This design was run with a modified .lib file in place of the original IHP SG13G2 PDK's. Gate delays, capacitances and power were changed (see the excerpt below), so these are not the results of the original IHP SG13G2. The PDK's .lef, .gds and wire RC files are unchanged.

==> src/rtl/mem_arbiter.sv <==
// Owner of the shared 8-bit RAM/IO port: ROB stores > LSB loads > IF fetches.
// Each access is serialised into byte cycles; reads are abandoned on flush.
module mem_arbiter #(
   parameter int unsigned       ADDR_W  = 32,
   parameter logic [ADDR_W-1:0] IO_BASE = 32'h30000
) (
   input  logic              clk,
   input  logic              rst,
   input  logic              rdy,
   input  logic              flush,
   input  logic              if_req,
   input  logic [ADDR_W-1:0] if_addr,
   output logic              if_done,
   output logic [31:0]       if_data,
   input  logic              lsb_req,
   input  logic [ADDR_W-1:0] lsb_addr,
   input  logic [1:0]        lsb_size,
   output logic              lsb_done,
   output logic [31:0]       lsb_data,
   input  logic              rob_req,
   input  logic [ADDR_W-1:0] rob_addr,
   input  logic [1:0]        rob_size,
   input  logic [31:0]       rob_data,
   output logic              rob_done,
   input  logic [7:0]        mem_din,
   output logic [7:0]        mem_dout,
   output logic [ADDR_W-1:0] mem_a,
   output logic              mem_wr,
   input  logic              io_buffer_full
);

   typedef enum logic [1:0] {S_IDLE, S_READ, S_WRITE} state_t;
   typedef enum logic [1:0] {OWN_IF, OWN_LSB, OWN_ROB} owner_t;

   state_t            state_q, state_d;
   owner_t            owner_q, owner_d;
   logic [2:0]        cnt_q, cnt_d, cnt_inc;
   logic [2:0]        nbytes_q, nbytes_d;
   logic [31:0]       rbuf_q, rbuf_d, rd_word;
   logic [23:0]       wbuf_q, wbuf_d;
   logic [1:0]        byte_idx;
   logic              rob_stall;
   logic [ADDR_W-1:0] mem_a_d;
   logic [7:0]        mem_dout_d;
   logic              mem_wr_d, if_done_d, lsb_done_d, rob_done_d;
   logic [31:0]       if_data_d, lsb_data_d;

   function automatic logic [2:0] size_to_bytes(input logic [1:0] size);
      case (size)
         2'd0:    return 3'd1;
         2'd1:    return 3'd2;
         default: return 3'd4;
      endcase
   endfunction

   assign rob_stall = io_buffer_full && (rob_addr >= IO_BASE);
   assign cnt_inc   = cnt_q + 3'd1;
   // In READ the counter runs one ahead of the byte arriving on mem_din.
   assign byte_idx  = cnt_q[1:0] - 2'd1;

   always_comb begin
      state_d    = state_q;
      owner_d    = owner_q;
      cnt_d      = cnt_q;
      nbytes_d   = nbytes_q;
      rbuf_d     = rbuf_q;
      wbuf_d     = wbuf_q;
      mem_a_d    = mem_a;
      mem_dout_d = mem_dout;
      mem_wr_d   = mem_wr;
      if_data_d  = if_data;
      lsb_data_d = lsb_data;
      if_done_d  = 1'b0;
      lsb_done_d = 1'b0;
      rob_done_d = 1'b0;
      rd_word    = rbuf_q;
      rd_word[{byte_idx, 3'b000} +: 8] = mem_din;

      case (state_q)
         S_IDLE: begin
            if (rob_req) begin
               if (!rob_stall) begin
                  state_d    = S_WRITE;
                  owner_d    = OWN_ROB;
                  cnt_d      = '0;
                  nbytes_d   = size_to_bytes(rob_size);
                  mem_a_d    = rob_addr;
                  mem_dout_d = rob_data[7:0];
                  wbuf_d     = rob_data[31:8];
                  mem_wr_d   = 1'b1;
               end
            end else if (!flush && (lsb_req || if_req)) begin
               state_d  = S_READ;
               owner_d  = lsb_req ? OWN_LSB : OWN_IF;
               cnt_d    = '0;
               nbytes_d = lsb_req ? size_to_bytes(lsb_size) : 3'd4;
               mem_a_d  = lsb_req ? lsb_addr : if_addr;
               mem_wr_d = 1'b0;
               rbuf_d   = '0;
            end
         end
         S_READ: begin
            if (flush) begin
               state_d = S_IDLE;
               cnt_d   = '0;
               mem_a_d = '0;
            end else begin
               if (cnt_q != 3'd0) rbuf_d = rd_word;
               mem_a_d = (cnt_inc < nbytes_q) ? mem_a + ADDR_W'(1) : '0;
               if (cnt_q == nbytes_q) begin
                  state_d = S_IDLE;
                  cnt_d   = '0;
                  if (owner_q == OWN_IF) begin
                     if_done_d = 1'b1;
                     if_data_d = rd_word;
                  end else begin
                     lsb_done_d = 1'b1;
                     lsb_data_d = rd_word;
                  end
               end else begin
                  cnt_d = cnt_inc;
               end
            end
         end
         S_WRITE: begin
            if (cnt_inc < nbytes_q) begin
               cnt_d      = cnt_inc;
               mem_a_d    = mem_a + ADDR_W'(1);
               mem_dout_d = wbuf_q[7:0];
               wbuf_d     = wbuf_q >> 8;
            end else begin
               state_d    = S_IDLE;
               cnt_d      = '0;
               mem_a_d    = '0;
               mem_dout_d = '0;
               mem_wr_d   = 1'b0;
               rob_done_d = 1'b1;
            end
         end
         default: state_d = S_IDLE;
      endcase
   end

   always_ff @(posedge clk or negedge rst) begin
      if (!rst) begin
         state_q  <= S_IDLE;
         owner_q  <= OWN_IF;
         cnt_q    <= '0;
         nbytes_q <= '0;
         rbuf_q   <= '0;
         wbuf_q   <= '0;
         mem_a    <= '0;
         mem_dout <= '0;
         mem_wr   <= 1'b0;
         if_done  <= 1'b0;
         lsb_done <= 1'b0;
         rob_done <= 1'b0;
         if_data  <= '0;
         lsb_data <= '0;
      end else if (rdy) begin
         state_q  <= state_d;
         owner_q  <= owner_d;
         cnt_q    <= cnt_d;
         nbytes_q <= nbytes_d;
         rbuf_q   <= rbuf_d;
         wbuf_q   <= wbuf_d;
         mem_a    <= mem_a_d;
         mem_dout <= mem_dout_d;
         mem_wr   <= mem_wr_d;
         if_done  <= if_done_d;
         lsb_done <= lsb_done_d;
         rob_done <= rob_done_d;
         if_data  <= if_data_d;
         lsb_data <= lsb_data_d;
      end
   end

endmodule

==> config.mk <==
export PLATFORM = ihp-sg13g2
export DESIGN_NAME = mem_arbiter
export DESIGN_NICKNAME = d
export VERILOG_FILES = /design/src/rtl/mem_arbiter.sv
export SDC_FILE = /design/constraint.sdc
export NUM_CORES = 1
export LEC_CHECK = 0
export ABC_AREA = 1
export BUFFER_PORTS_ARGS = -buffer_cell sg13g2_buf_2
export CORE_ASPECT_RATIO = 0.6
export CORE_MARGIN = 20
export CORE_UTILIZATION = 49
export CTS_BUF_LIST = sg13g2_buf_16
export DETAILED_ROUTE_END_ITERATION = 12
export GPL_TIMING_DRIVEN = 0
export LIB_FILES = /design/modified/sg13g2_stdcell_typ_1p20V_25C.lib
export PLACE_DENSITY = 0.79
export SLEW_MARGIN = 20
export SYNTH_ARGS = -nofsm -noshare
export SYNTH_HDL_FRONTEND = slang
export SYNTH_SLANG_ARGS = --single-unit
==> constraint.sdc <==
create_clock -name clk -period 2.39 [get_ports clk]
set_clock_uncertainty 0.15 [all_clocks]
set_input_delay 0.1195 -clock clk [delete_from_list [all_inputs] [get_ports clk]]
set_output_delay 0.1195 -clock clk [all_outputs]
set_load 0.005 [all_outputs]
==> ihp-sg13g2_excerpts/config.mk <==
# From ihp-sg13g2/config.mk (excerpt)
# The design's config.mk overrides what is set with ?=.
export DONT_USE_CELLS += \
sg13g2_lgcp_1 \
sg13g2_sighold \
sg13g2_slgcp_1 \
sg13g2_dfrbp_2
export CORE_MARGIN ?= 17.5
export PLACE_DENSITY ?= 0.65
export MIN_ROUTING_LAYER    ?= Metal2
export MAX_ROUTING_LAYER    ?= Metal5
==> ihp-sg13g2_excerpts/tech.lef <==
# From ihp-sg13g2/lef/sg13g2_tech.lef (excerpt)
LAYER Metal1
  TYPE ROUTING ;
  DIRECTION HORIZONTAL ;
  PITCH 0.42 ;
  WIDTH 0.16 ;
END Metal1
LAYER Metal2
  TYPE ROUTING ;
  DIRECTION VERTICAL ;
  PITCH 0.48 ;
  WIDTH 0.20 ;
END Metal2
LAYER Metal3
  TYPE ROUTING ;
  DIRECTION HORIZONTAL ;
  PITCH 0.42 ;
  WIDTH 0.20 ;
END Metal3
LAYER Metal4
  TYPE ROUTING ;
  DIRECTION VERTICAL ;
  PITCH 0.48 ;
  WIDTH 0.20 ;
END Metal4
LAYER Metal5
  TYPE ROUTING ;
  DIRECTION HORIZONTAL ;
  PITCH 0.42 ;
  WIDTH 0.20 ;
END Metal5
# From ihp-sg13g2/lef/sg13g2_stdcell.lef (excerpt)
SITE CoreSite
  CLASS CORE ;
  SIZE 0.48 BY 3.78 ;
END CoreSite
==> ihp-sg13g2_excerpts/setRC.tcl <==
# From ihp-sg13g2/setRC.tcl (excerpt)
# Resistance in kohm and capacitance in pF, per um of wire. Final timing uses extracted values instead.
set_layer_rc -layer Metal2 -resistance 2.53519E-03 -capacitance 1.69121E-04
set_layer_rc -layer Metal3 -resistance 1.54329E-03 -capacitance 1.82832E-04
set_layer_rc -layer Metal4 -resistance 6.31424E-04 -capacitance 1.66454E-04
set_layer_rc -layer Metal5 -resistance 6.84051E-04 -capacitance 8.57431E-05
set_wire_rc -signal -resistance 2.07259E-03 -capacitance 1.73072E-04
set_wire_rc -clock -resistance 2.48603E-03 -capacitance 1.44812E-04
==> ihp-sg13g2_excerpts/modified/cells.lib <==
/* Modified .lib (not the original IHP SG13G2 values) */
/* Excerpt of the modified library that the flow read. It holds, for a selection of cell families,
   the type with the most total area after synthesis (run 1). Some cells of the worst setup path
   after layout (run 1) are included. Some of that path's arcs have their delay table, with only the
   index points near the path's slews and loads. Where several tables fit an arc's edges, the
   slowest sets its delay; tables that set no delay on this path are left out. Further tables are
   examples, with their first few index points only. Everything else is left out. */
/* /design/modified/sg13g2_stdcell_typ_1p20V_25C.lib (modified) */
library (sg13g2_stdcell_typ_1p20V_25C) {
  delay_model : table_lookup;
  capacitive_load_unit (1,pf);
  leakage_power_unit : "1pW";
  time_unit : "1ns";
  voltage_unit : "1V";
  input_threshold_pct_fall : 50;
  input_threshold_pct_rise : 50;
  nom_voltage : 1.2;
  output_threshold_pct_fall : 50;
  output_threshold_pct_rise : 50;
  slew_lower_threshold_pct_fall : 20;
  slew_lower_threshold_pct_rise : 20;
  slew_upper_threshold_pct_fall : 80;
  slew_upper_threshold_pct_rise : 80;
  power_lut_template (POWER_7x7ds1) {
    variable_1 : input_transition_time;
    variable_2 : total_output_net_capacitance;
  }
  lu_table_template (TIMING_DELAY_7x7ds1) {
    variable_1 : input_net_transition;
    variable_2 : total_output_net_capacitance;
  }
  power_lut_template (passive_POWER_7x1ds1) {
    variable_1 : input_transition_time;
  }
  cell (sg13g2_a21oi_1) {
    area : 9.072;
    cell_leakage_power : 135.083;
    pin (Y) {
      direction : "output";
      function : "!((A1*A2)+B1)";
      internal_power () {
        related_pin : "B1";
        rise_power (POWER_7x7ds1) {
          index_1 ("0.0186, 0.0966, 0.174");
          index_2 ("0.001, 0.0234, 0.039");
          values ( \
            "0.00211659, 0.00253889, 0.00249994", \
            "0.00206049, 0.00230401, 0.00234934", \
            "0.00220583, 0.00223176, 0.00228792" \
          );
        }
      }
    }
    pin (A1) {
      direction : "input";
      capacitance : 0.00367698;
      rise_capacitance : 0.00364282;
      fall_capacitance : 0.00371114;
    }
    pin (A2) {
      direction : "input";
      capacitance : 0.00372038;
      rise_capacitance : 0.0037769;
      fall_capacitance : 0.00366386;
    }
    pin (B1) {
      direction : "input";
      capacitance : 0.00351151;
      rise_capacitance : 0.00359754;
      fall_capacitance : 0.0034255;
    }
  }
  cell (sg13g2_a22oi_1) {
    area : 10.8486;
    pin (Y) {
      direction : "output";
      function : "!((A1*A2)+(B1*B2))";
      timing () {
        related_pin : "B1";
        timing_sense : negative_unate;
        timing_type : combinational;
        when : "(A1 * !A2)";
        cell_rise (TIMING_DELAY_7x7ds1) {
          index_1 ("0.0186, 0.0966");
          index_2 ("0.001, 0.0234");
          values ( \
            "0.0553018, 0.183606", \
            "0.0849658, 0.21847" \
          );
        }
      }
    }
    pin (A1) {
      direction : "input";
      capacitance : 0.0037864;
      rise_capacitance : 0.0037583;
      fall_capacitance : 0.00381451;
    }
    pin (A2) {
      direction : "input";
      capacitance : 0.00377674;
      rise_capacitance : 0.00383941;
      fall_capacitance : 0.00371408;
    }
    pin (B1) {
      direction : "input";
      capacitance : 0.0037062;
      rise_capacitance : 0.00387356;
      fall_capacitance : 0.00353885;
    }
    pin (B2) {
      direction : "input";
      capacitance : 0.00367878;
      rise_capacitance : 0.00375612;
      fall_capacitance : 0.00360144;
    }
  }
  cell (sg13g2_and3_2) {
    area : 12.7008;
    cell_leakage_power : 329.611;
    pin (X) {
      direction : "output";
      function : "(A*B*C)";
      timing () {
        related_pin : "C";
        timing_sense : positive_unate;
        timing_type : combinational;
        cell_rise (TIMING_DELAY_7x7ds1) {
          index_1 ("0.0186, 0.0966");
          index_2 ("0.001, 0.0468, 0.078");
          values ( \
            "0.0975086, 0.166858, 0.202103", \
            "0.120926, 0.190492, 0.226019" \
          );
        }
      }
    }
    pin (A) {
      direction : "input";
      capacitance : 0.00280991;
      rise_capacitance : 0.0028058;
      fall_capacitance : 0.00281401;
    }
    pin (B) {
      direction : "input";
      capacitance : 0.00277636;
      rise_capacitance : 0.00282791;
      fall_capacitance : 0.0027248;
    }
    pin (C) {
      direction : "input";
      capacitance : 0.00278062;
      rise_capacitance : 0.00284456;
      fall_capacitance : 0.00271669;
    }
  }
  cell (sg13g2_buf_1) {
    area : 7.2576;
    cell_leakage_power : 100.388;
    pin (X) {
      direction : "output";
      function : "A";
      timing () {
        related_pin : "A";
        timing_sense : positive_unate;
        timing_type : combinational;
        cell_rise (TIMING_DELAY_7x7ds1) {
          index_1 ("0.0186, 0.0966, 0.174");
          index_2 ("0.001, 0.0234");
          values ( \
            "0.0437368, 0.101477", \
            "0.0730174, 0.131321", \
            "0.0913334, 0.150286" \
          );
        }
      }
    }
    pin (A) {
      direction : "input";
      capacitance : 0.00255763;
      rise_capacitance : 0.00259078;
      fall_capacitance : 0.00252448;
    }
  }
  cell (sg13g2_dfrbpq_1) {
    area : 48.9888;
    cell_leakage_power : 357.361;
    pin (Q) {
      direction : "output";
      function : "IQ";
    }
    pin (CLK) {
      direction : "input";
      capacitance : 0.00279738;
      rise_capacitance : 0.00299904;
      fall_capacitance : 0.0025621;
      internal_power () {
        rise_power (passive_POWER_7x1ds1) {
          index_1 ("0.0186, 0.0966, 0.174");
          values ( \
            "0.0146922, 0.0141785, 0.0142136" \
          );
        }
      }
    }
    pin (D) {
      direction : "input";
      capacitance : 0.00143382;
      rise_capacitance : 0.00142363;
      fall_capacitance : 0.00144402;
    }
    pin (RESET_B) {
      direction : "input";
      capacitance : 0.00513753;
      rise_capacitance : 0.00514756;
      fall_capacitance : 0.00512916;
    }
    ff (IQ,IQN) {
      clear : "RESET_B'";
      clocked_on : "CLK";
      next_state : "D";
    }
  }
  cell (sg13g2_dfrbpq_2) {
    area : 50.8032;
    pin (Q) {
      direction : "output";
      function : "IQ";
      timing () {
        related_pin : "CLK";
        timing_sense : non_unate;
        timing_type : rising_edge;
        cell_rise (TIMING_DELAY_7x7ds1) {
          index_1 ("0.0186, 0.0966, 0.174");
          index_2 ("0.001, 0.0468");
          values ( \
            "0.155755, 0.222498", \
            "0.190676, 0.25741", \
            "0.214565, 0.281284" \
          );
        }
      }
    }
    pin (CLK) {
      direction : "input";
      capacitance : 0.00280685;
      rise_capacitance : 0.00300886;
      fall_capacitance : 0.00257117;
    }
    pin (D) {
      direction : "input";
      capacitance : 0.00143751;
      rise_capacitance : 0.00142746;
      fall_capacitance : 0.00144757;
    }
    pin (RESET_B) {
      direction : "input";
      capacitance : 0.00518203;
      rise_capacitance : 0.00519249;
      fall_capacitance : 0.00517331;
    }
    ff (IQ,IQN) {
      clear : "RESET_B'";
      clocked_on : "CLK";
      next_state : "D";
    }
  }
  cell (sg13g2_inv_1) {
    area : 5.4432;
    cell_leakage_power : 45.3623;
    pin (Y) {
      direction : "output";
      function : "!(A)";
    }
    pin (A) {
      direction : "input";
      capacitance : 0.00266673;
      rise_capacitance : 0.00271486;
      fall_capacitance : 0.00261861;
    }
  }
  cell (sg13g2_inv_2) {
    area : 7.2576;
    pin (Y) {
      direction : "output";
      function : "!(A)";
      timing () {
        related_pin : "A";
        timing_sense : negative_unate;
        timing_type : combinational;
        cell_rise (TIMING_DELAY_7x7ds1) {
          index_1 ("0.0186, 0.0966");
          index_2 ("0.001, 0.0468, 0.078");
          values ( \
            "0.0203853, 0.0961044, 0.145406", \
            "0.0383764, 0.144456, 0.195735" \
          );
        }
      }
    }
    pin (A) {
      direction : "input";
      capacitance : 0.00527764;
      rise_capacitance : 0.00537205;
      fall_capacitance : 0.00518322;
    }
  }
  cell (sg13g2_nand2_1) {
    area : 7.2576;
    cell_leakage_power : 90.1826;
    pin (Y) {
      direction : "output";
      function : "!(A*B)";
    }
    pin (A) {
      direction : "input";
      capacitance : 0.0034054;
      rise_capacitance : 0.00345462;
      fall_capacitance : 0.00335618;
    }
    pin (B) {
      direction : "input";
      capacitance : 0.00351418;
      rise_capacitance : 0.00365332;
      fall_capacitance : 0.00337504;
    }
  }
  cell (sg13g2_nand2_2) {
    area : 10.8864;
    pin (Y) {
      direction : "output";
      function : "!(A*B)";
      timing () {
        related_pin : "B";
        timing_sense : negative_unate;
        timing_type : combinational;
        cell_fall (TIMING_DELAY_7x7ds1) {
          index_1 ("0.0186, 0.0966");
          index_2 ("0.001, 0.0468, 0.078");
          values ( \
            "0.0462849, 0.183795, 0.275554", \
            "0.0791506, 0.234811, 0.327558" \
          );
        }
      }
    }
    pin (A) {
      direction : "input";
      capacitance : 0.00659811;
      rise_capacitance : 0.00670738;
      fall_capacitance : 0.00648886;
    }
    pin (B) {
      direction : "input";
      capacitance : 0.00674149;
      rise_capacitance : 0.00702373;
      fall_capacitance : 0.00645926;
    }
  }
  cell (sg13g2_nor2_1) {
    area : 7.2576;
    cell_leakage_power : 95.362;
    pin (Y) {
      direction : "output";
      function : "!(A+B)";
      internal_power () {
        related_pin : "B";
        rise_power (POWER_7x7ds1) {
          index_1 ("0.0186, 0.0966");
          index_2 ("0.001, 0.0234");
          values ( \
            "0.00206115, 0.00244667", \
            "0.00198418, 0.00221294" \
          );
        }
      }
    }
    pin (A) {
      direction : "input";
      capacitance : 0.00343597;
      rise_capacitance : 0.00340376;
      fall_capacitance : 0.00346817;
    }
    pin (B) {
      direction : "input";
      capacitance : 0.00329854;
      rise_capacitance : 0.00338183;
      fall_capacitance : 0.00321523;
    }
  }
  cell (sg13g2_nor2_2) {
    area : 10.8864;
    pin (Y) {
      direction : "output";
      function : "!(A+B)";
      timing () {
        related_pin : "B";
        timing_sense : negative_unate;
        timing_type : combinational;
        cell_fall (TIMING_DELAY_7x7ds1) {
          index_1 ("0.0186, 0.0966, 0.174");
          index_2 ("0.001, 0.0234");
          values ( \
            "0.0233134, 0.0561803", \
            "0.0455873, 0.102719", \
            "0.0573265, 0.13318" \
          );
        }
      }
    }
    pin (A) {
      direction : "input";
      capacitance : 0.00655775;
      rise_capacitance : 0.00650609;
      fall_capacitance : 0.00660942;
    }
    pin (B) {
      direction : "input";
      capacitance : 0.00633288;
      rise_capacitance : 0.00649877;
      fall_capacitance : 0.00616699;
    }
  }
  cell (sg13g2_o21ai_1) {
    area : 9.072;
    cell_leakage_power : 122.841;
    pin (Y) {
      direction : "output";
      function : "!((A1+A2)*B1)";
      timing () {
        related_pin : "A1";
        timing_sense : negative_unate;
        timing_type : combinational;
        cell_rise (TIMING_DELAY_7x7ds1) {
          index_1 ("0.0186, 0.0966, 0.174");
          index_2 ("0.001, 0.0234, 0.039");
          values ( \
            "0.0648363, 0.216918, 0.321054", \
            "0.0924879, 0.248351, 0.352762", \
            "0.110467, 0.275252, 0.380045" \
          );
        }
      }
    }
    pin (A1) {
      direction : "input";
      capacitance : 0.00401214;
      rise_capacitance : 0.00412237;
      fall_capacitance : 0.00390191;
    }
    pin (A2) {
      direction : "input";
      capacitance : 0.00397531;
      rise_capacitance : 0.00419777;
      fall_capacitance : 0.00375286;
    }
    pin (B1) {
      direction : "input";
      capacitance : 0.00381946;
      rise_capacitance : 0.00392655;
      fall_capacitance : 0.00371237;
    }
  }
  cell (sg13g2_or2_1) {
    area : 9.072;
    cell_leakage_power : 142.47;
    pin (X) {
      direction : "output";
      function : "(A+B)";
      timing () {
        related_pin : "A";
        timing_sense : positive_unate;
        timing_type : combinational;
        cell_rise (TIMING_DELAY_7x7ds1) {
          index_1 ("0.0186, 0.0966");
          index_2 ("0.001, 0.0234, 0.039");
          values ( \
            "0.0665127, 0.144362, 0.195613", \
            "0.110366, 0.188833, 0.240147" \
          );
        }
      }
    }
    pin (A) {
      direction : "input";
      capacitance : 0.00325875;
      rise_capacitance : 0.00324628;
      fall_capacitance : 0.00327121;
    }
    pin (B) {
      direction : "input";
      capacitance : 0.0030322;
      rise_capacitance : 0.00310063;
      fall_capacitance : 0.00296376;
    }
  }
  cell (sg13g2_xnor2_1) {
    area : 14.5152;
    cell_leakage_power : 136.337;
    pin (Y) {
      direction : "output";
      function : "!(A^B)";
      timing () {
        related_pin : "A";
        timing_sense : non_unate;
        timing_type : combinational;
        cell_rise (TIMING_DELAY_7x7ds1) {
          index_1 ("0.0186, 0.0966, 0.174");
          index_2 ("0.001, 0.0234, 0.039");
          values ( \
            "0.0495005, 0.169638, 0.251476", \
            "0.0745634, 0.198911, 0.28108", \
            "0.090133, 0.224194, 0.307073" \
          );
        }
      }
    }
    pin (A) {
      direction : "input";
      capacitance : 0.00556557;
      rise_capacitance : 0.00559843;
      fall_capacitance : 0.00553271;
    }
    pin (B) {
      direction : "input";
      capacitance : 0.00503743;
      rise_capacitance : 0.00505851;
      fall_capacitance : 0.00501634;
    }
  }
}
(results with the modified .lib)
== Yosys cells after proc, flatten, opt, wreduce, memory -nomap -nowiden ==
Index checks and enable logic that the tools add are counted.

* Add/sub/neg operators: 4
* Magnitude comparators: 2
* Eq/ne operators: 17
* Shift-type cells: 2
* Multiplexer cells: 59
* Bitwise logic cells: 2
* Reduce and logical (&&, ||, !) cells: 22

{| class="wikitable"
|+ Operators by type and width
! operator !! number
|-
| 32-bit two-way mux || 10
|-
| 32-bit case mux with 3 select lines || 1
|-
| 24-bit two-way mux || 3
|-
| 32-bit case mux with 2 select lines || 1
|-
| 24-bit case mux with 2 select lines || 1
|-
| 32-bit by 1-bit adder with 32-bit output, second input constant || 1
|-
| 32-bit bitwise mux || 1
|-
| 32-bit by 18-bit greater-or-equal comparator with 1-bit output, second input constant || 1
|-
| 8-bit by 7-bit variable shift with 32-bit output, first input constant || 1
|-
| 8-bit by 7-bit variable part select with 32-bit output || 1
|-
| 3-bit two-way mux || 10
|-
| 5-bit AND reduction || 5
|-
| 8-bit two-way mux || 3
|-
| 2-bit inequality test, second input constant || 9
|-
| 2-bit two-way mux || 8
|-
| 8-bit case mux with 2 select lines || 1
|-
| 1-bit two-way mux || 15
|-
| 3-bit case mux with 2 select lines || 2
|-
| 4-bit AND reduction || 3
|-
| 3-bit inequality test, second input constant || 3
|-
| 3-bit case mux with 3 select lines || 1
|-
| 2-bit logical NOT || 4
|-
| 5-bit negator with 7-bit output || 1
|-
| 2-bit by 1-bit == test with 1-bit output, second input constant || 3
|-
| 14 further kinds || 19
|}

* Bits in registers: 174
* Input port bits: 148
* Output and inout bits: 108

== Longest topological paths before layout ==
Gate-level depths: netlist (run 1).

* Depth after elaboration: 7
* Depth in mapped cells: 19

== Worst setup path before layout (run 1) ==
OpenSTA, ideal clock, no wires.

* Kind: reg2reg
* Start point: reg mem_a[0]
* End point: reg mem_a[31]
* Arrival time: 2,038 ps
* Required time: 2,129 ps
* Path slack: 90 ps
* Cell stages (with the launch flop): 19
* Path buffers: 1
* Cells stage by stage: dfrbpq_1 > and3_1 > buf_4 > and4_2 > and3_2 > and3_2 > and3_2 > and3_2 > and3_2 > and3_2 > and3_2 > and3_2 > and3_2 > and3_2 > and3_2 > and2_1 > nand2_2 > a21oi_2 > nor2b_2

* Cells in the longest elaborated chain, start to end: 4

{| class="wikitable"
|+ Ends and longest elaborated chain
! item !! RTL line !! source
|-
| start, declared || 27 || <nowiki>output logic [ADDR_W-1:0] mem_a,</nowiki>
|-
| start signal, assigned || 167 || <nowiki>mem_a <= mem_a_d;</nowiki>
|-
| 32-bit by 1-bit adder with 32-bit output (*) || 109, 128 ||
|-
| 32-bit two-way mux (*) || 109, 126 ||
|-
| 32-bit two-way mux || 103 || <nowiki>if (flush) begin</nowiki>
|-
| 32-bit case mux with 3 select lines (*) || 79 || <nowiki>case (state_q)</nowiki>
|}

Mark *: on every way between the ends. The rest lies on a longest branch, timed or not.
A chain may end at the register's enable or synchronous reset.

== Final worst setup path (run 1) ==
* Start point: reg mem_a[1]
* End point: reg mem_a[28]

The elaborated chain is that of the path after synthesis.

== Use of the excerpt's cells after synthesis (run 1) ==
{| class="wikitable"
|+ Cells by type
! cell type !! number !! area of all instances (µm²)
|-
| dfrbpq_1 || 174 || 8,524.1
|-
| a21oi_1 || 221 || 2,004.9
|-
| nor2_1 || 159 || 1,154.0
|-
| o21ai_1 || 125 || 1,134.0
|-
| nand2_1 || 86 || 624.2
|-
| inv_1 || 107 || 582.4
|-
| buf_1 || 65 || 471.7
|-
| a22oi_1 || 19 || 206.1
|-
| and3_2 || 11 || 139.7
|-
| xnor2_1 || 5 || 72.6
|-
| or2_1 || 3 || 27.2
|-
| nand2_2 || 2 || 21.8
|-
| nor2_2 || 2 || 21.8
|-
| inv_2 || 1 || 7.3
|-
| other types (19) || 107 || 1,101.3
|-
| total || 1,087 || 16,093.0
|}

== Cell delays on the worst setup path of the routed design (run 1) ==
With extracted wires. A load is pins plus wire; the timer also models wire resistance, so a delay can differ from the table's value at that load.

* Kind: reg2reg
* Clock arrival at the launching flip-flop: 0.2529 ns

{| class="wikitable"
|+ Arc by arc
! cell type !! arc !! edges !! wire delay to the input (ns) !! input transition (ns) !! load capacitance (pF) !! cell delay (ns) !! arrival at the output (ns)
|-
| dfrbpq_2 || CLK -> Q || rise -> rise || 0.0000 || 0.0183 || 0.0114 || 0.1708 || 0.4236
|-
| and3_2 || C -> X || rise -> rise || 0.0001 || 0.0345 || 0.0120 || 0.1190 || 0.5428
|-
| and4_2 || B -> X || rise -> rise || 0.0001 || 0.0387 || 0.0126 || 0.1474 || 0.6903
|-
| and3_2 || A -> X || rise -> rise || 0.0001 || 0.0465 || 0.0170 || 0.1212 || 0.8116
|-
| and3_2 || A -> X || rise -> rise || 0.0002 || 0.0465 || 0.0131 || 0.1154 || 0.9272
|-
| and3_2 || A -> X || rise -> rise || 0.0001 || 0.0404 || 0.0133 || 0.1135 || 1.0408
|-
| and3_2 || A -> X || rise -> rise || 0.0001 || 0.0405 || 0.0200 || 0.1237 || 1.1645
|-
| and3_2 || A -> X || rise -> rise || 0.0002 || 0.0507 || 0.0119 || 0.1149 || 1.2797
|-
| and3_2 || A -> X || rise -> rise || 0.0002 || 0.0387 || 0.0134 || 0.1130 || 1.3928
|-
| and3_2 || A -> X || rise -> rise || 0.0002 || 0.0409 || 0.0151 || 0.1164 || 1.5094
|-
| and3_2 || A -> X || rise -> rise || 0.0002 || 0.0433 || 0.0171 || 0.1202 || 1.6297
|-
| and3_2 || A -> X || rise -> rise || 0.0003 || 0.0463 || 0.0155 || 0.1189 || 1.7489
|-
| and3_2 || A -> X || rise -> rise || 0.0001 || 0.0438 || 0.0296 || 0.1391 || 1.8881
|-
| and2_2 || A -> X || rise -> rise || 0.0006 || 0.0659 || 0.0125 || 0.0966 || 1.9853
|-
| and2_2 || A -> X || rise -> rise || 0.0001 || 0.0340 || 0.0200 || 0.0947 || 2.0801
|-
| nor2_2 || B -> Y || rise -> fall || 0.0001 || 0.0447 || 0.0062 || 0.0404 || 2.1206
|-
| inv_2 || A -> Y || fall -> rise || 0.0001 || 0.0456 || 0.0084 || 0.0406 || 2.1613
|-
| nand2_2 || B -> Y || rise -> fall || 0.0001 || 0.0325 || 0.0061 || 0.0677 || 2.2290
|-
| a22oi_1 || B1 -> Y || fall -> rise || 0.0000 || 0.0630 || 0.0024 || 0.0804 || 2.3095
|}

* Arrival time: 2.3095 ns
* Required time: 2.3733 ns
* Path slack: 0.0638 ns

(results with the modified .lib)
==> reports/summary.txt, run 1 <==
outcome -> complete, but fails checks
violations in the final reports -> fanout limit
crit-path cells -> and3_2 > and4_2 > and3_2 > and3_2 > and3_2 > and3_2 > and3_2 > and3_2 > and3_2 > and3_2 > and3_2 > and3_2 > and2_2 > and2_2 > nor2_2 > inv_2 > nand2_2 > a22oi_1
P&R area growth vs syn -> 37.8%
delay-heaviest family, CP -> simple AND/OR/NAND/NOR gates
longest individual stage delay on the worst path -> 0.17 ns
y dimension of the die -> 180 um
cell depth of the worst flop-to-flop path -> 18
area of all placed cells without fillers -> 0.0222 mm^2
Post-Route Setup TNS -> 0 ns
post-route Metal2 wirelength -> 23200 um
synthesis warning total -> 1
drt initial violations -> 588
Metal4 WL -> 2300 um
time the final worst path needs with I/O delays and setup -> 2.33 ns
initial core utilization -> 0.506
post-synthesis cell count -> 1087
Metal3 GRT Util -> 0.212
most frequent cell on the critical path -> sg13g2_and3_2
Reg2Reg Setup Slack -> 0.06 ns
CP Capture Point -> mem_a[28]
standard cell area after detailed placement -> 0.0191 mm^2
pins over their fanout limit -> 1
pin count of the biggest net entering global routing -> 17
number of global-route vias before repair -> 9635
commonest cells after routing, fill and taps aside -> 262 x sg13g2_buf_2, 220 x sg13g2_a21oi_1, 178 x sg13g2_buf_1
number of levels in the clock H-tree -> 5
final global-route overflow total -> 0
required time at the endpoint of the critical path -> 2.37 ns
number of buffers created by CTS -> 49
Final HPWL DP -> 37500 um
maximum clock insertion buffer count -> 3
Routed Metal3 length -> 23000 um
sequential share of the synthesized area -> 0.530
final cycle utilization of the critical path -> 0.973
total via count in the routed design -> 9550
Final Hold Violating Endpoints -> 0
clock tree from TritonCTS -> done
Synth Register Bits -> 174
critical path startpoint -> mem_a[1]
global-route Metal2 utilization -> 0.297
Setup CP Type -> register to register
Worst Tran Pin Value -> 0.408 ns
ANT nets after route -> 0
site row count -> 36
Highest Clock Rate -> 430 MHz
CP max stage cell -> sg13g2_dfrbpq_2
fraction of Metal4 tracks used by global routing -> 0.00209
number of I/O pins -> 256
count of buffers inserted at the top-level ports -> 253
maximum fanout along the worst path -> 4
number of design rule violations left after detail routing -> 0
final core utilization -> 0.697
average wire per cell in the routed design -> 31.1 um
wire length of the first global-routing pass -> 72200 um
nature of the critical path startpoint -> register
CTS root buffer -> sg13g2_buf_16
cell area power density -> 725 mW/mm^2
clock slew at the register clock pins of the worst setup and hold paths -> 0.02 ns
Leak -> 794 nW
synthesized net count -> 1235
Avg Synthesized Cell Area -> 14.8 um^2
number of distinct library cells after synthesis -> 33
antenna diode count -> 0
Final Max Tran Viols -> 0
final wirelength -> 48500 um
area of the mapped netlist -> 0.0161 mm^2
type of element capturing the critical path -> register
number of antenna violations at the first check in global routing -> 0
most frequent standard cell in the layout excluding fill and tap cells -> sg13g2_buf_2
Worst-Skew Late Latency -> 0.25 ns
Max-cap violations -> 0
GR peak layer -> Metal2
Die Area -> 0.0494 mm^2
core outline area -> 0.0318 mm^2
fraction of layout instances using a drive strength above 1 -> 0.222
number of sinks on the clock net -> 174
final weighted congestion in routability-driven placement -> 0.588
worst reg2reg path endpoint -> mem_a[28]
nets -> 1693
Reg2Reg Launch Point -> mem_a[1]
worst endpoint data arrival time -> 2.31 ns
first-pass iteration count of the detailed router -> 5
overall routing resource usage -> 0.125
setup violators final -> 0
largest voltage drop on the vdd net -> 11.5 mV
number of logic stages on the critical path including buffering -> 18
tapcell count -> 0
Max-Slew Margin vs Limit -> 0.837
Die Width -> 274 um
ratio of routed vias to standard cells -> 6.13
kind of path behind the tightest hold check -> input pin to register
worst path buffer plus inverter count -> 1
## cells in the mapped netlist (all sizes together)
master         n  area, um^2
a21o           5        63.5
a21oi        222        2020
a221oi         2        29.0
a22oi         19         206
and2           9        85.3
and3          14         178
and4           1        16.3
buf           71         543
dfrbpq       174        8520
dlygate4sd1    1        14.5
inv          108         590
nand2         88         646
nand2b         6        54.4
nand3          3        27.2
nand3b         1        12.7
nor2         161        1180
nor2b         13         125
nor3          47         426
nor4           5        65.3
o21ai        125        1130
or2            3        27.2
xnor2          5        72.6
xor2           4        58.1
## where the power goes
group	internal, mW	switching, mW
Sequential	7.22	0.471
Clock	3.59	1.24
Combinational	1.48	2.08
Total	12.3	3.79
## cell type report
type                    count  area, um^2
flip-flops and latches    174        8530
repair buffers            408        3760
multi-input cells         733        6450
inverters                 108         593
plain buffers              71         543
clock inverters            14        76.2
fillers                  1540        9640
clock buffers              49        2220
## per-stage QoR
step                setup slack (ns)  power, mW  std cells  hold WS (ns)
global placement             -0.0867       10.8       1340         0.130
global route                 -0.0133       16.6       1557        0.0317
CTS                          0.00482       16.0       1542       0.00262
detailed placement            -0.355       11.1       1437         0.135
floorplan                     0.0903       9.48       1087        0.0426
finish                        0.0638       16.1       1557        0.0301
## worst min path at each step
stage / from / end / cells after the start
floorplan: rdy / rob_done / 1
global placement: rbuf_q[12] / rbuf_q[12] / 2
CTS: rob_size[1] / nbytes_q[0] / 4
detailed placement: rdy / rob_done / 2
global route: rob_addr[1] / mem_a[1] / 5
finish: if_addr[3] / mem_a[3] / 5
## registers in the layout, indices dropped and copies added (netlist names), 2 cells and up
name / count
if_data: 32
lsb_data: 32
mem_a: 32
rbuf_q: 32
wbuf_q: 24
mem_dout: 8
cnt_q: 3
nbytes_q: 3
owner_q: 2
state_q: 2
## layer usage
metal   vias up  part of all wire
Metal5        -           0.00054
Metal4        6             0.047
Metal3      361              0.47
Metal2     4484              0.48
Metal1     4699                 -
## worst min-delay path, stage by stage
cell and delay, ns:
sg13g2_buf_2 0.05, sg13g2_nand2_1 0.05, sg13g2_a21oi_1 0.06, sg13g2_a21oi_1 0.05, sg13g2_o21ai_1 0.06
## cells by family (layout without fill, tap and decap cells)
logic type | count (synthesis) | count (layout) | share of synthesized area
compound gates | 373 | 373 | 0.215
simple gates | 351 | 351 | 0.176
buf+inv | 180 | 650 | 0.0713
flops | 174 | 174 | 0.530
xor+xnor | 9 | 9 | 0.00812
## repair_timing
| item | in CTS | in global routing |
|---|---|---|
| hold endpoints to repair | 34 | 1 |
| setup buffers | 7 | 15 |
| endpoints found under the setup margin | 39 | 85 |
| pin swaps | 4 | 2 |
| resized for setup | 6 | 10 |
| hold buffers | 35 | 1 |
No activity file was read; power rests on OpenSTA's default activity.
==> run 2: changes to the inputs <==
--- a/config.mk
+++ b/config.mk
@@ -8,13 +8,13 @@
 export ABC_AREA = 1
 export BUFFER_PORTS_ARGS = -buffer_cell sg13g2_buf_2
 export CORE_ASPECT_RATIO = 0.6
-export CORE_MARGIN = 20
-export CORE_UTILIZATION = 49
+export CORE_MARGIN = 22
+export CORE_UTILIZATION = 45
 export CTS_BUF_LIST = sg13g2_buf_16
 export DETAILED_ROUTE_END_ITERATION = 12
 export GPL_TIMING_DRIVEN = 0
 export LIB_FILES = /design/modified/sg13g2_stdcell_typ_1p20V_25C.lib
-export PLACE_DENSITY = 0.79
+export PLACE_DENSITY = 0.73
 export SLEW_MARGIN = 20
 export SYNTH_ARGS = -nofsm -noshare
 export SYNTH_HDL_FRONTEND = slang
(results with the modified .lib)
==> run 2 against run 1 <==
Effect of this change:
- the run still ends with fanout limit unresolved
- final cell count did not move
- register-to-register slack about the same
- sequential power about the same
- clock power is essentially flat
- sequential share of layout area hardly changed
- worst setup slack improved by 0.0089 ns
- critical path depth unchanged
- utilization shrank 6.4 points
- fmax grew 0.38%
- clock-buffer cell count unchanged
- combinational power is essentially flat
- wire length shrank 0.74%
==> reports/summary.txt, run 2 (synthesized netlist as in run 1, its figures left out) <==
worst reg2reg path endpoint -> mem_a[28]
first-pass iteration count of the detailed router -> 5 (unchanged)
antenna diode count -> 0 (unchanged)
number of buffers created by CTS -> 49 (unchanged)
Worst Tran Pin Value -> 0.443 ns (+0.0351 ns)
tapcell count -> 0 (unchanged)
wire length of the first global-routing pass -> 71300 um (-1.3%)
standard cell area after detailed placement -> 0.0191 mm^2 (-0.11%)
worst slack at placement -> -0.316 ns (+0.0389 ns)
Die Area -> 0.0549 mm^2 (+11%)
nature of the critical path startpoint -> register
Leak -> 1020 nW (+28%)
number of levels in the clock H-tree -> 5 (unchanged)
required time at the endpoint of the critical path -> 2.38 ns (about the same)
Reg2Reg Launch Point -> mem_a[1]
Max-cap violations -> 0 (unchanged)
Reg2Reg Setup Slack -> 0.07 ns (about the same)
Final WS setup -> 0.0727 ns (+0.00889 ns)
area of all placed cells without fillers -> 0.0222 mm^2 (about the same)
kind of path behind the tightest hold check -> input pin to register
initial core utilization -> 0.459 (-0.0464)
cell area power density -> 724 mW/mm^2 (-0.15%)
CTS root buffer -> sg13g2_buf_16
Final HPWL DP -> 37800 um (+0.79%)
violations in the final reports -> fanout limit
overall routing resource usage -> 0.113 (-0.0125)
Worst-Skew Late Latency -> 0.26 ns (about the same)
worst endpoint data arrival time -> 2.31 ns (about the same)
largest voltage drop on the vdd net -> 12.4 mV (+8.2%)
maximum fanout along the worst path -> 4 (unchanged)
most frequent standard cell in the layout excluding fill and tap cells -> sg13g2_buf_2
number of global-route vias before repair -> 9593 (-0.44%)
final cycle utilization of the critical path -> 0.970 (-0.00372)
Final Max Tran Viols -> 0 (unchanged)
number of design rule violations left after detail routing -> 0 (unchanged)
fraction of layout instances using a drive strength above 1 -> 0.225 (+0.00321)
Highest Clock Rate -> 432 MHz (+0.38%)
ANT nets after route -> 0 (unchanged)
y dimension of the die -> 190 um (+5.6%)
final global-route overflow total -> 0 (unchanged)
type of element capturing the critical path -> register
average wire per cell in the routed design -> 30.9 um (-0.74%)
Final Hold Violating Endpoints -> 0 (unchanged)
pin count of the biggest net entering global routing -> 17 (unchanged)
number of sinks on the clock net -> 174 (unchanged)
nets -> 1693 (unchanged)
drt initial violations -> 534 (-9.2%)
number of I/O pins -> 256 (unchanged)
cell depth of the worst flop-to-flop path -> 18 (unchanged)
count of filler cells inserted in the layout -> 1805 (+17%)
outcome -> complete, but fails checks
Die Width -> 288 um (+5.2%)
Setup CP Type -> register to register
commonest cells after routing, fill and taps aside -> 267 x sg13g2_buf_2, 220 x sg13g2_a21oi_1, 171 x sg13g2_buf_1, 171 x sg13g2_dfrbpq_1, 158 x sg13g2_nor2_1
total via count in the routed design -> 9446 (-1.1%)
clock slew at the register clock pins of the worst setup and hold paths -> 0.02 ns (about the same)
ratio of routed vias to standard cells -> 6.07 (-1.1%)
Hold Slack -> 0.0339 ns (+0.00380 ns)
final wirelength -> 48100 um (-0.74%)
site row count -> 38 (+5.6%)
core outline area -> 0.0350 mm^2 (+10%)
Max-Slew Margin vs Limit -> 0.823 (-0.0140)
critical path startpoint -> mem_a[1]
clock tree from TritonCTS -> done
count of buffers inserted at the top-level ports -> 253 (unchanged)
time the final worst path needs with I/O delays and setup -> 2.32 ns (-0.00889 ns)
maximum clock insertion buffer count -> 3 (unchanged)
number of antenna violations at the first check in global routing -> 0 (unchanged)
pins over their fanout limit -> 1 (unchanged)
setup violators final -> 0 (unchanged)
CP Capture Point -> mem_a[28]
final weighted congestion in routability-driven placement -> 0.583 (-0.83%)
P&R area growth vs syn -> 37.8% (about the same)
## run 2: changes by cell type in the layout (fill, tap and decap cells not counted)
cell,before,now
sg13g2_and2_2,2,3
sg13g2_buf_1,178,171
sg13g2_nand2b_1,5,6
sg13g2_dlygate4sd3_1,36,38
sg13g2_nor4_1,3,4
sg13g2_nand2b_2,1,0
sg13g2_inv_2,3,4
sg13g2_inv_1,119,118
sg13g2_nor4_2,2,1
sg13g2_buf_2,262,267
sg13g2_and2_1,7,6
## run 2: worst min path at each step
stage                     slack, ns    startpoint          end  cells after the start
after global routing           0.03   rob_size[1]  nbytes_q[0]                      4
after detailed placement       0.14    rbuf_q[20]   rbuf_q[20]                      2
after floorplan                0.04           rdy     rob_done                      1
after CTS                     0.006  rob_addr[14]    mem_a[14]                      5
after global placement         0.13    rbuf_q[14]   rbuf_q[14]                      2
final                          0.03  rob_addr[12]    mem_a[12]                      5
## run 2: final cells by class
cell class	count	area, um^2	share of cell area
Buffer	71	543	0.0245
Clock buffer	49	2220	0.100
Multi-Input combinational cell	733	6430	0.290
Inverter	108	595	0.0268
Sequential cell	174	8530	0.384
Timing Repair Buffer	408	3780	0.171
Clock inverter	14	76.2	0.00344
## run 2: per-stage QoR
stage	TNS [ns]	cells	utilization	power, mW
6_report	0	1557	0.633	16.1
5_1_grt	-0.0167	1557	0.633	16.6
4_1_cts	0	1540	0.629	16.0
3_5_place_dp	-4.62	1434	0.544	11.1
3_3_place_gp	-4.06	1340	0.525	10.9
2_1_floorplan	0	1087	-	9.48
## run 2: repair_timing
item,in CTS,in global routing
hold buffers,38,0
gates resized for setup,4,16
setup buffers,5,18
endpoints found under the setup margin,27,86
cloned,0,0
endpoints found under the hold margin,36,0
pin swaps,1,5
## run 2: power breakdown
group	total [mW]	switching (mW)	internal [mW]
Sequential	7.68	0.462	7.22
Clock	4.80	1.22	3.59
Combinational	3.58	2.09	1.49
## run 2: metal layers
metal / track usage / wire, um / vias up
Metal4: 0.00175 / 1600 / 13
Metal5: 0.00124 / 154 / -
Metal3: 0.200 / 23700 / 311
Metal2: 0.254 / 22700 / 4429
Metal1: - / - / 4693
## run 2: critical path, cell delays in order (launching register included)
cell             delay [ns]
sg13g2_dfrbpq_2        0.18
sg13g2_and3_2          0.13
sg13g2_and4_2          0.15
sg13g2_and3_2          0.12
sg13g2_and3_2          0.11
sg13g2_and3_2          0.11
sg13g2_and3_2          0.12
sg13g2_and3_2          0.11
sg13g2_and3_2          0.12
sg13g2_and3_2          0.12
sg13g2_and3_2          0.11
sg13g2_and3_2          0.12
sg13g2_and3_2          0.13
sg13g2_and2_2          0.09
sg13g2_and2_2          0.10
sg13g2_nor2_2          0.04
sg13g2_inv_2           0.04
sg13g2_nand2_2         0.07
sg13g2_a22oi_1         0.07
==> run 3: changes to the inputs <==
==> constraint.sdc (replaced) <==
create_clock -name clk -period 2.39 [get_ports clk]
set_clock_uncertainty 0.15 [all_clocks]
set_input_delay 0.239 -clock clk [delete_from_list [all_inputs] [get_ports clk]]
set_output_delay 0.239 -clock clk [all_outputs]
set_load 0.005 [all_outputs]
(results with the modified .lib)
==> run 3 against run 2 <==
Effect of this change:
- the flow still finishes with violations (fanout limit)
- final cell count is 1.7% lower
- non-clock buffer count is 26 lower
- final area is 1.7% lower
- sequential power hardly changed
- hold slack better by 0.0015 ns
- via count is 2.1% lower
- critical path type unchanged
- first-iteration DRC count is 5.4% lower
- power is 0.37% lower
- critical path depth stayed put
- die area stayed put
- global-route usage is 0.14 points lower
==> reports/summary.txt, run 3 (synthesized netlist as in run 1, its figures left out) <==
outcome -> complete, but fails checks
violations in the final reports -> fanout limit
Final HPWL DP -> 37800 um (unchanged)
fraction of layout instances using a drive strength above 1 -> 0.231 (+0.00579)
Net Sw Frac -> 0.234 (-0.000682)
final wirelength -> 47300 um (-1.7%)
P_sw -> 3.74 mW (-0.66%)
Leak -> 1030 nW (+1.5%)
most frequent standard cell in the layout excluding fill and tap cells -> sg13g2_buf_2
y dimension of the die -> 190 um (unchanged)
final global-route overflow total -> 0 (unchanged)
Highest Clock Rate -> 431 MHz (about the same)
maximum fanout along the worst path -> 4 (unchanged)
core outline area -> 0.0350 mm^2 (unchanged)
nets -> 1667 (-1.5%)
total via count in the routed design -> 9251 (-2.1%)
post-route Metal2 wirelength -> 22400 um (-1.1%)
worst endpoint data arrival time -> 2.31 ns (about the same)
Max-Slew Margin vs Limit -> 0.839 (+0.0158)
site row count -> 38 (unchanged)
Final Max Tran Viols -> 0 (unchanged)
average wire per cell in the routed design -> 30.9 um (about the same)
Die Width -> 288 um (unchanged)
cell area power density -> 734 mW/mm^2 (+1.4%)
nature of the critical path startpoint -> register
number of buffers created by CTS -> 49 (unchanged)
maximum clock insertion buffer count -> 3 (unchanged)
wire length of the first global-routing pass -> 70300 um (-1.3%)
overall routing resource usage -> 0.112 (-0.00135)
drt initial violations -> 505 (-5.4%)
Reg2Reg Launch Point -> mem_a[0]
fraction of power consumed by sequential logic -> 0.480 (+0.002)
first-pass iteration count of the detailed router -> 5 (unchanged)
ratio of routed vias to standard cells -> 6.04 (-0.40%)
final cycle utilization of the critical path -> 0.970 (about the same)
Max-cap violations -> 0 (unchanged)
Worst-Skew Late Latency -> 0.26 ns (about the same)
type of element capturing the critical path -> register
Routed Metal3 length -> 23400 um (-1.2%)
time the final worst path needs with I/O delays and setup -> 2.32 ns (+0.00127 ns)
pin count of the biggest net entering global routing -> 17 (unchanged)
Final Hold Violating Endpoints -> 0 (unchanged)
number of sinks on the clock net -> 174 (unchanged)
critical hold path startpoint -> rob_data[5]
pins over their fanout limit -> 1 (unchanged)
final core utilization -> 0.622 (-0.0110)
critical path startpoint -> mem_a[0]
tapcell count -> 0 (unchanged)
P&R area growth vs syn -> 35.4%
final weighted congestion in routability-driven placement -> 0.583 (unchanged)
Setup CP Type -> register to register
Metal4 WL -> 1230 um (-23%)
number of levels in the clock H-tree -> 5 (unchanged)
number of design rule violations left after detail routing -> 0 (unchanged)
Final WS setup -> 0.0714 ns (-0.00127 ns)
count of buffers inserted at the top-level ports -> 253 (unchanged)
antenna diode count -> 0 (unchanged)
clock tree from TritonCTS -> done
clock slew at the register clock pins of the worst setup and hold paths -> 0.02 ns (about the same)
worst slack at placement -> -0.436 ns (-0.120 ns)
CTS root buffer -> sg13g2_buf_16
Internal Power -> 12.3 mW (-0.28%)
required time at the endpoint of the critical path -> 2.38 ns (about the same)
ANT nets after route -> 0 (unchanged)
commonest cells after routing, fill and taps aside -> 268 x sg13g2_buf_2, 220 x sg13g2_a21oi_1, 171 x sg13g2_dfrbpq_1
kind of path behind the tightest hold check -> input pin to register
largest voltage drop on the vdd net -> 15.5 mV (+24%)
share of total power in the clock network -> 0.300 (about the same)
cell depth of the worst flop-to-flop path -> 18 (unchanged)
setup violators final -> 0 (unchanged)
initial core utilization -> 0.459 (unchanged)
Worst Tran Pin Value -> 0.403 ns (-0.0396 ns)
Worst Hold Path Cells -> 3 (-2)
number of global-route vias before repair -> 9471 (-1.3%)
end point of the most critical hold path -> mem_dout[5]
Reg2Reg Setup Slack -> 0.07 ns (about the same)
worst reg2reg path endpoint -> mem_a[28]
Die Area -> 0.0549 mm^2 (unchanged)
number of I/O pins -> 256 (unchanged)
number of antenna violations at the first check in global routing -> 0 (unchanged)
fraction of power consumed by combinational cells -> 0.220 (-0.003)
run 3: cell count changes in the layout (fill, tap and decap cells not counted), sizes merged:
cell and delta:
buf -2, dlygate4sd3 -24
run 3: final cells by class:
cell class	count	area (um^2)
Sequential cell	174	8530
Clock inverter	14	76.2
Multi-Input combinational cell	733	6450
Clock buffer	49	2220
Fill cell	1848	13200
Inverter	108	595
Buffer	71	543
Timing Repair Buffer	382	3380
run 3: through the flow:
step                      cell area [um^2]  instances  total power, mW  setup TNS (ns)  hold WS (ns)
final                                21800       1531             16.0               0        0.0354
after global routing                 21800       1531             16.6         -0.0162        0.0206
after CTS                            21600       1517             16.0               0       0.00171
after detailed placement             19100       1434             11.1           -8.09         0.135
after global placement               18400       1340             10.9          -18.34         0.130
after floorplan                      16100       1087             9.48               0         0.122
run 3: critical path: stages, from the launching register on:
cell and delay [ns]:
sg13g2_dfrbpq_2 0.18, sg13g2_and3_2 0.14, sg13g2_and4_2 0.15, sg13g2_and3_2 0.12, sg13g2_and3_2 0.11, sg13g2_and3_2 0.11
sg13g2_and3_2 0.12, sg13g2_and3_2 0.11, sg13g2_and3_2 0.12, sg13g2_and3_2 0.12, sg13g2_and3_2 0.11, sg13g2_and3_2 0.12
sg13g2_and3_2 0.12, sg13g2_and2_2 0.09, sg13g2_and2_2 0.10, sg13g2_nor2_2 0.04, sg13g2_inv_2 0.04, sg13g2_nand2_2 0.07
sg13g2_a22oi_1 0.07
run 3: how the worst max path moves through the flow:
stage / to / slack (ns) / depth (start not counted)
6_report: mem_a[28] / 0.07 / 18
4_1_cts: mem_a[31] / 0.003 / 18
3_3_place_gp: mem_a[13] / -0.19 / 1
3_5_place_dp: mem_dout[3] / -0.44 / 16
5_1_grt: mem_a[27] / -0.01 / 17
2_1_floorplan: mem_a[31] / 0.09 / 18
run 3: metal layers:
metal,GRT usage,share of wire,up-vias
Metal1,-,-,4644
Metal2,0.250,0.47,4321
Metal3,0.200,0.49,276
Metal4,0.000558,0.026,10
Metal5,0.00124,0.0050,-
run 3: power groups by stage:
stage	logic, mW	clock network, mW	registers, mW
4_1_cts	3.47	4.82	7.68
2_1_floorplan	1.87	0	7.61
5_1_grt	3.88	4.95	7.76
3_3_place_gp	3.18	0	7.70
3_5_place_dp	3.41	0	7.70
6_report	3.52	4.80	7.68
run 3: timing repair:
item,in CTS,in global routing
pin swaps,2,1
hold endpoints to repair,14,0
gates resized for setup,4,20
endpoints found under the setup margin,28,88
setup buffers,6,15
hold buffers,14,0
